==> src/rtl/bias_pkg.sv <==
// Shared constants and FSM state type for the bias-add scheduler.
package bias_pkg;

  localparam int LANE_W = 18;
  localparam int SUM_W  = 19;

  localparam logic signed [LANE_W-1:0] SAT_MAX = 18'sh1FFFF;
  localparam logic signed [LANE_W-1:0] SAT_MIN = 18'sh20000;

  typedef enum logic [1:0] {
    IDLE  = 2'd0,
    RUN   = 2'd1,
    DRAIN = 2'd2,
    DONE  = 2'd3
  } state_e;

endpackage

==> src/rtl/bias_lane_add.sv <==
// One 18-bit lane: sign-extended add of data and bias into 19 bits, then fit to 18.
// BIAS_SAT_EN selects saturation; otherwise the sum wraps to its low 18 bits.
module bias_lane_add
  import bias_pkg::*;
(
  input  logic signed [LANE_W-1:0] data_i,
  input  logic signed [LANE_W-1:0] bias_i,
  output logic signed [LANE_W-1:0] sum_o
);

  logic signed [SUM_W-1:0] sum_w;

  function automatic logic signed [LANE_W-1:0] fit_lane(input logic signed [SUM_W-1:0] s);
`ifdef BIAS_SAT_EN
    // The two top bits disagree exactly when the 19-bit sum is outside 18-bit range.
    if (s[SUM_W-1] != s[SUM_W-2]) begin
      return s[SUM_W-1] ? SAT_MIN : SAT_MAX;
    end
    return s[LANE_W-1:0];
`else
    return s[LANE_W-1:0];
`endif
  endfunction

  assign sum_w = {data_i[LANE_W-1], data_i} + {bias_i[LANE_W-1], bias_i};
  assign sum_o = fit_lane(sum_w);

endmodule

==> src/rtl/bias_add_sched.sv <==
// Adds a per-group constant bias to a stream of adder-tree rows, walking N_GROUPS
// groups of cfg_pixels beats per pass. Lane arithmetic honours BIAS_SAT_EN.
module bias_add_sched
  import bias_pkg::*;
#(
  parameter int N_adder_tree = 16,
  parameter int N_GROUPS     = 4,
  localparam int GW          = (N_GROUPS > 1) ? $clog2(N_GROUPS) : 1,
  localparam int ROW_W       = N_adder_tree * LANE_W
)(
  input  logic                         clk,
  input  logic                         rst,
  input  logic                         start,
  input  logic [15:0]                  cfg_pixels,
  input  logic [N_GROUPS*ROW_W-1:0]    bias_bank,
  input  logic                         in_valid,
  output logic                         in_ready,
  input  logic [ROW_W-1:0]             in_data,
  output logic                         out_valid,
  input  logic                         out_ready,
  output logic [ROW_W-1:0]             out_data,
  output logic [GW-1:0]                group_idx,
  output logic                         busy,
  output logic                         done
);

  state_e            state_q, state_d;
  logic [15:0]       pix_q, pix_d;
  logic [15:0]       npix_q, npix_d;
  logic [GW-1:0]     grp_q, grp_d;
  logic              out_valid_q, out_valid_d;
  logic [ROW_W-1:0]  out_data_q, out_data_d;
  logic [ROW_W-1:0]  bias_sel;
  logic [ROW_W-1:0]  sum_row;
  logic              accept, last_pix, last_grp;

  assign bias_sel = bias_bank[int'(grp_q)*ROW_W +: ROW_W];

  for (genvar i = 0; i < N_adder_tree; i++) begin : g_lane
    bias_lane_add u_lane (
      .data_i (in_data[i*LANE_W +: LANE_W]),
      .bias_i (bias_sel[i*LANE_W +: LANE_W]),
      .sum_o  (sum_row[i*LANE_W +: LANE_W])
    );
  end

  // A new beat may enter whenever the output register is free or being drained this cycle.
  assign in_ready = (state_q == RUN) && (!out_valid_q || out_ready);
  assign accept   = in_valid && in_ready;
  assign last_pix = (pix_q == npix_q - 16'd1);
  assign last_grp = (grp_q == GW'(N_GROUPS - 1));

  always_comb begin
    state_d     = state_q;
    pix_d       = pix_q;
    npix_d      = npix_q;
    grp_d       = grp_q;
    out_valid_d = out_valid_q;
    out_data_d  = out_data_q;

    unique case (state_q)
      IDLE: begin
        if (start) begin
          state_d = RUN;
          npix_d  = (cfg_pixels == 16'd0) ? 16'd1 : cfg_pixels;
          pix_d   = 16'd0;
          grp_d   = '0;
        end
      end
      RUN: begin
        if (accept) begin
          if (last_pix) begin
            pix_d = 16'd0;
            if (last_grp) begin
              grp_d   = '0;
              state_d = DRAIN;
            end else begin
              grp_d = grp_q + 1'b1;
            end
          end else begin
            pix_d = pix_q + 16'd1;
          end
        end
      end
      DRAIN: begin
        if (!out_valid_q || out_ready) state_d = DONE;
      end
      DONE:    state_d = IDLE;
      default: state_d = IDLE;
    endcase

    if (accept) begin
      out_valid_d = 1'b1;
      out_data_d  = sum_row;
    end else if (out_ready) begin
      out_valid_d = 1'b0;
    end
  end

  always_ff @(posedge clk or posedge rst) begin
    if (rst) begin
      state_q     <= IDLE;
      pix_q       <= 16'd0;
      npix_q      <= 16'd1;
      grp_q       <= '0;
      out_valid_q <= 1'b0;
      out_data_q  <= '0;
    end else begin
      state_q     <= state_d;
      pix_q       <= pix_d;
      npix_q      <= npix_d;
      grp_q       <= grp_d;
      out_valid_q <= out_valid_d;
      out_data_q  <= out_data_d;
    end
  end

  assign out_valid = out_valid_q;
  assign out_data  = out_data_q;
  assign group_idx = grp_q;
  assign busy      = (state_q == RUN) || (state_q == DRAIN);
  assign done      = (state_q == DONE);

endmodule

==> config.mk <==
export PLATFORM = asap7
export DESIGN_NAME = bias_add_sched
export DESIGN_NICKNAME = d
export VERILOG_FILES = /design/src/rtl/bias_pkg.sv /design/src/rtl/bias_lane_add.sv /design/src/rtl/bias_add_sched.sv
export SDC_FILE = /design/constraint.sdc
export NUM_CORES = 2
export LEC_CHECK = 0
export ABC_AREA = 1
export BUFFER_PORTS_ARGS = -buffer_cell BUFx2_ASAP7_75t_R
export CORE_AREA = 1 1 59 59.2
export CORNER = TC
export CTS_CLUSTER_SIZE = 14
export DETAILED_ROUTE_END_ITERATION = 10
export DIE_AREA = 0 0 60 60.2
export PLACE_DENSITY = 0.38
export SLEW_MARGIN = 20
export SYNTH_ARGS = -nofsm -noshare
export SYNTH_HDL_FRONTEND = slang
export SYNTH_SLANG_ARGS = --single-unit
==> constraint.sdc <==
# times in ps, capacitances in fF
create_clock -name clk -period 2190 [get_ports clk]
set_input_delay 109.5 -clock clk [delete_from_list [all_inputs] [get_ports clk]]
set_output_delay 109.5 -clock clk [all_outputs]
set_load 5 [all_outputs]
======== After elaboration in Yosys (flattened, before gate mapping) ========
Index checks and enable logic that the tools add are counted.
word-level totals
  flip-flop bits (word level) ............. 325
cells by class
  reduce and logical (&&, ||, !) cells .... 13
  muxes and demuxes ....................... 18
  shifts and indexed selects .............. 1
  $mul .................................... 1
  $add $sub $neg .......................... 19
  equal/unequal tests ..................... 10
operators by type and width
  kind                                                                   count
  1152-bit by 12-bit indexed part select with 288-bit output             1
  18-bit adder                                                           16
  16-bit 2-to-1 mux                                                      4
  16-bit one-hot mux with 2 select lines                                 1
  2-bit 2-to-1 mux                                                       9
  16-bit by 1-bit adder with 16-bit output (second input constant)       1
  16-bit == test                                                         1
  16-bit logical NOT                                                     1
  16-bit by 1-bit subtractor with 16-bit output (second input constant)  1
  2-bit inequality test (second input constant)                          5
  2-bit one-hot mux with 4 select lines                                  1
  2-bit == test (second input constant)                                  3
  2-bit by 4-bit multiplier with 6-bit output (second input constant)    1
  5-bit AND reduction                                                    1
  2-bit one-hot mux with 2 select lines                                  1
  4-bit AND reduction                                                    1
  2-bit nonzero test                                                     2
  3-bit AND reduction                                                    1
  2-bit by 1-bit adder with 2-bit output (second input constant)         1
  2-bit by 1-bit == test with 1-bit output (second input constant)       1
  1-bit logical AND                                                      2
  2-bit logical NOT                                                      1
  1-bit logical OR                                                       2
  1-bit 2-to-1 mux                                                       2
  other kinds (2)                                                        2

======== Depth between registers and ports, before layout ========
  depth after elaboration ................. 6
  depth in mapped cells ................... 17
  depth with buffers taken out ............ 14

======== Cells and area by module ========
Synthesis repeated with hierarchy kept, for this count alone.
unflattened totals
  cell total of the unflattened synthesis .. 5730
  area total of the unflattened synthesis .. 646.550 sq um
by module, submodules not included
  module                                  cells each  instances  sequential area each (sq um)  area an instance (sq um)
  bias_add_sched                          3172        1          123.201                       368.451
  bias_lane_add at g_lane[12].u_lane ...  158         13         0.000                         17.234
  bias_lane_add at g_lane[0].u_lane ...   168         3          0.000                         18.021

======== Least setup slack after synthesis ========
No wires, ideal clock.
  path kind ............................... reg2reg
  start point ............................. register grp_q[0] (netlist: group_idx[0])
  end point ............................... register out_data_q[46] (netlist: out_data[46])
  library setup time ...................... 28.3 ps
  required time ........................... 2161.7 ps
  buffers on the path ..................... 4
  clock period less this slack ............ 440.6 ps
  arrival ................................. 412.3 ps
  stages on the path, launching flop included .. 16
  slack ................................... 1749.4 ps
  cell sequence ........................... DFFASRHQNx1 BUFx12f BUFx12f BUFx4f BUFx3 OAI21x1 AOI21x1 NOR2x1 FAx1 NAND3x1 AOI21x1 AO21x1 NAND2x1 NAND2x1 XOR2x2 OAI21x1
on the way
  word-level cells in the longest chain between the ends .. 3
RTL lines
  item                                                        RTL line               text
  from (decl)                                                 bias_add_sched.sv:30   logic [GW-1:0] grp_q, grp_d;
  from (signal assigned)                                      bias_add_sched.sv:112  grp_q <= grp_d;
  2-bit by 4-bit multiplier with 6-bit output                 bias_add_sched.sv:37   assign bias_sel = bias_bank[int'(grp_q)*ROW_W +: ROW_W];
  1152-bit by 12-bit indexed part select with 288-bit output  bias_add_sched.sv:37
  18-bit adder                                                bias_lane_add.sv:25    assign sum_w = {data_i[LANE_W-1], data_i} + {bias_i[LANE_W-1], bias_i};
  to (signal assigned)                                        bias_add_sched.sv:114  out_data_q <= out_data_d;
  to (decl)                                                   bias_add_sched.sv:32   logic [ROW_W-1:0] out_data_q, out_data_d;
No other way between the ends.
A chain may end at the register's enable or synchronous reset.

======== Final worst setup path ========
  start point ............................. register grp_q[0] (netlist: group_idx[0])
  end point ............................... register out_data_q[226] (netlist: out_data[226])
The elaborated chain is that of the path after synthesis.

==> reports/metrics.sh <==
TIMING.HOLD.WORST.CLASS='input pin to async pin'
POST_SYNTH_MAIN_AREA_CONTRIBUTORS='DFFASRHQNx1 17%, NAND2x1 16%, AOI21x1 12%'
POWER_SWITCHING_mW=1.51
CTS_SINKS=325
SYNTH-SEQ-CELLS=325
ANT_NETS=0
FLOORPLAN.DIE_AREA_MM2=0.00361
SYN2LAYOUT_AREA_GROWTH_PCT=22.4
CRIT-REG2REG-LAUNCH='group_idx[0]'
CLOCK_TRANSITION_AT_PATH_REGS_PS=16
CAP_VIOL_MAX_COUNT=0
PLACEDINSTANCEAREA_UM2=857
SYNTHDOMINANTAREACELLTYPE='DFFASRHQNx1'
DIE-WIDTH_UM=60
PATH_DELAY_FAMILY='buffers and inverters'
GRT_FIRST_PASS_WIRELENGTH_UM=49700
INITIALDRTVIOLATIONCOUNT=821
ROUTED-WL-M3_UM=16100
POST_CTS.REPAIR.SETUP_BUFFERS=0
TIMING_HOLD_VIOLATIONS_FINAL=0
FINALWEIGHTEDCONGESTION=0.637
IOS=1755
YS_TYPES=40
CRITPATHMAXSTAGEDELAY_PS=115
SETUP_CRIT_START_KIND='register'
WORST_SLEW_MARGIN_REL_PCT=17.7
DP_HPWL_UM=33700
CTS_INSERTED_BUFFERS=28
CLKPWRFRAC_PCT=8.0
CTS_TREE='built'
FINALSETUPVIOLCOUNT=0
CTS_ROOT_BUFFER='BUFx16f'
TIMING_WORST_SETUP_PATH_TYPE='register to register'
NUMBER_OF_GLOBAL_ROUTE_VIAS_BEFORE_REPAIR=59682
DPL_WORST_SLACK_PS=1391
CP_MAX_FO=74
SYN-INSTANCE-COUNT=6559
POWER.DENSITY_mW_PER_MM2=3150
INITIAL_CELL_DENSITY_OF_THE_CORE_PCT=21.3
WORST_SETUP_PATH_STARTPOINT='group_idx[0]'
FINAL_CELLS=9115
WORSTMARGINPINSLEW_PS=263
CP_CELL_SEQUENCE='BUFx3, BUFx3, BUFx3, BUFx6f, AOI211x1, OAI21x1, FAx1, NAND3x1, AOI21x1, AOI21x1, INVx1, AO21x1, XNOR2x2, OAI21x1'
MAXIMUM_NUMBER_OF_PINS_ON_ONE_NET_BEFORE_GLOBAL_ROUTE_REPAIR=115
LAYOUT_COMMON_CELLS='1,760 x BUFx2, 1,315 x NAND2x1, 1,004 x INVx1, 781 x NOR2x1, 727 x AOI21x1'
CRITICAL_PATH.SLOWEST_CELL='DFFASRHQNx1'
FIN_AREA_UM2=875
IO_BUFFER_COUNT=1754
CP.ARRIVAL_PS=943
LAYOUT_SETUP_WS_PS=1322
DETAIL_ROUTE.DRC_VIOLATIONS=0
FINAL_MAX_SLEW_VIOL_COUNT=0
CTS-RESIZED-GATES=0
WORSTSETUPENDPOINTTYPE='register'
CP.BUFFERS_INVERTERS=5
FIN_NETS=9932
YOSYSSEQAREASHARE_PCT=17.2
OVERALL_POWER_OF_THE_COMPLETED_LAYOUT_mW=2.75
M2WIRELENGTH_UM=14300
POWER.COMBINATIONAL.FRACTION_PCT=78.8
PLACEMENTROWS=215
ANTENNA_CELLS=0
PLACEABLECOREAREA_MM2=0.00336
POWER.SHARE.SWITCHING_PCT=54.9
VIAS=67677
PERIOD_MINUS_SLACK_PS=868
TRACK_USAGE_PCT=12.2
SYNTHFLOPTYPE='DFFASRHQNx1'
CTS_MAX_LEVEL=1
MAPPEDNETLISTAREA_UM2=715
ROUTED_VIA_DENSITY=7.42
POST_ROUTE_CLOCK_PERIOD_UTILIZATION_PCT=39.6
YOSYSWARNINGS=1
VDD_IR_DROP_MAX_mV=0.790
M4_LENGTH_UM=4960
GRT-OVFL-TOTAL=0
POST_ROUTE_CELLS_DRIVE_ABOVE_1_SHARE_PCT=29.7
DRT-TOTAL-WL_UM=38400
CELL_MODE_ON_CRITICAL_PATH='BUFx3'
PLACED_CELLS=9063
MAX-CLOCK-PATH-BUFFERS=3
SHARE_SEQ_OF_TOTAL_POWER_PCT=13.2
FIN_WORST_SKEW_PS=13.3
ACHIEVABLE-FREQUENCY_GHz=1.15
P_INT_mW=1.24
STATIC-LEAKAGE-POWER_nW=608
RUN_STATUS='completed'
RSZ_0062_RAISED_AFTER_GLOBAL_ROUTING='false'
NETLIST.AREA_LEADER.SHARE_PCT=17.2
WL_PER_CELL_UM=4.21
AVGSYNTHCELLAREA_UM2=0.109
TIMING.CRITICAL_PATH.REQUIRED_PS=2265
CLK_LATENCY_PS=99
PROPORTION_OF_REGISTER_BITS_WITH_ASYNCHRONOUS_SET_OR_RESET_AFTER_SYNTHESIS_PCT=100
SETUP-TNS-FINAL_PS=0
FP.DIEH_UM=60.2
MOSTFREQUENTLAYOUTCELL='BUFx2'
DETAILEDROUTE.FIRSTPASSITERATIONCOUNT=4
## final timing paths
check	end	slack [ps]	depth (start not counted)
worst min-delay path	out_data[153]	32	3
worst max-delay path	out_data[226]	1322	14
max in group asynchronous	out_data[208]	1789	6
worst max register to register	out_data[226]	1322	14
min in group clk	npix_q[15]	35	2
worst min register to register	out_data[270]	57	1
## registers in the layout, summed over array words and instances (netlist names)
register / flops
state_q: 2
group_idx: 2
out_valid: 1
pix_q: 16
out_data: 288
npix_q: 16
## routing by layer
| layer | global-route usage, % | vias to the layer above | part of all wire, % |
|---|---|---|---|
| M4 | 7.25 | 1163 | 13 |
| M7 | 0 | - | 0 |
| M6 | 0.0287 | 8 | 0.026 |
| M2 | 26.0 | 37969 | 37 |
| M1 | - | 24273 | - |
| M5 | 5.31 | 12 | 7.9 |
| M3 | 21.9 | 4252 | 42 |
## power by group through the flow
stage	Clock [mW]	Combinational (mW)	Sequential [mW]
finish	0.221	2.17	0.362
floorplan	0	1.76	0.350
detailed placement	0	2.17	0.365
CTS	0.226	2.17	0.362
global placement	0	2.16	0.366
global route	0.232	2.27	0.367
## kinds of logic (layout without fill, tap and decap cells)
kind of cell / Yosys count / count (layout) / share of synthesized area [%]
and+or+nand+nor: 2470 / 2470 / 32.2
AOI/OAI and AO/OA: 2080 / 2080 / 32.0
buffers and inverters: 1297 / 2882 / 9.85
xor gates and xnor gates: 360 / 360 / 8.12
DFF: 325 / 325 / 17.2
adders and majority gates: 26 / 26 / 0.630
other: 1 / 325 / 0.00612
## worst reg2reg max path, stage delays in order (launching register included)
cell	delay, ps
DFFASRHQNx1	115
BUFx3	63
BUFx3	109
BUFx3	109
BUFx6f	77
AOI211x1	135
OAI21x1	40
FAx1	37
NAND3x1	34
AOI21x1	23
AOI21x1	28
INVx1	13
AO21x1	24
XNOR2x2	27
OAI21x1	12
## cell type report
| class | count | area (um2) |
|---|---|---|
| timing repair buffer | 1830 | 138 |
| tie | 325 | 14.2 |
| fill | 16687 | 2490 |
| tap | 647 | 18.9 |
| sequential | 325 | 123 |
| multi-input combinational | 4936 | 522 |
| inverter | 1010 | 44.9 |
| clock buffer | 41 | 13.7 |
| clock inverter | 1 | 0.379 |
## Yosys cell counts (3+ instances only)
| master | n |
|---|---|
| NAND2x1 | 1315 |
| AO22x1 | 6 |
| AO32x1 | 15 |
| BUFx3 | 77 |
| BUFx2 | 152 |
| BUFx6f | 24 |
| XNOR2x2 | 89 |
| AO21x1 | 487 |
| DFFASRHQNx1 | 325 |
| MAJx2 | 11 |
| OR2x2 | 22 |
| FAx1 | 15 |
| NOR3x1 | 87 |
| AND3x1 | 65 |
| INVx1 | 1007 |
| XOR2x1 | 3 |
| BUFx4f | 26 |
| AOI211x1 | 56 |
| NAND3x1 | 98 |
| OR3x1 | 30 |
| OAI21x1 | 587 |
| OA21x2 | 199 |
| AND2x2 | 63 |
| BUFx12f | 6 |
| NOR2x1 | 781 |
| XNOR2x1 | 18 |
| AOI21x1 | 727 |
| XOR2x2 | 250 |
## metrics by stage
step           utilization (%)  hold slack [ps]
3_5_place_dp              25.5             57.8
3_3_place_gp              25.5             57.4
5_1_grt                   26.0             20.9
6_report                  26.0             31.8
2_1_floorplan                -             54.8
4_1_cts                   25.9             4.71
## timing repair
action,CTS,global route
hold buffers,1,0
endpoints found under the hold margin,3,0
setup endpoints to repair,0,0
Note: power is estimated with default switching activity, not from simulation.
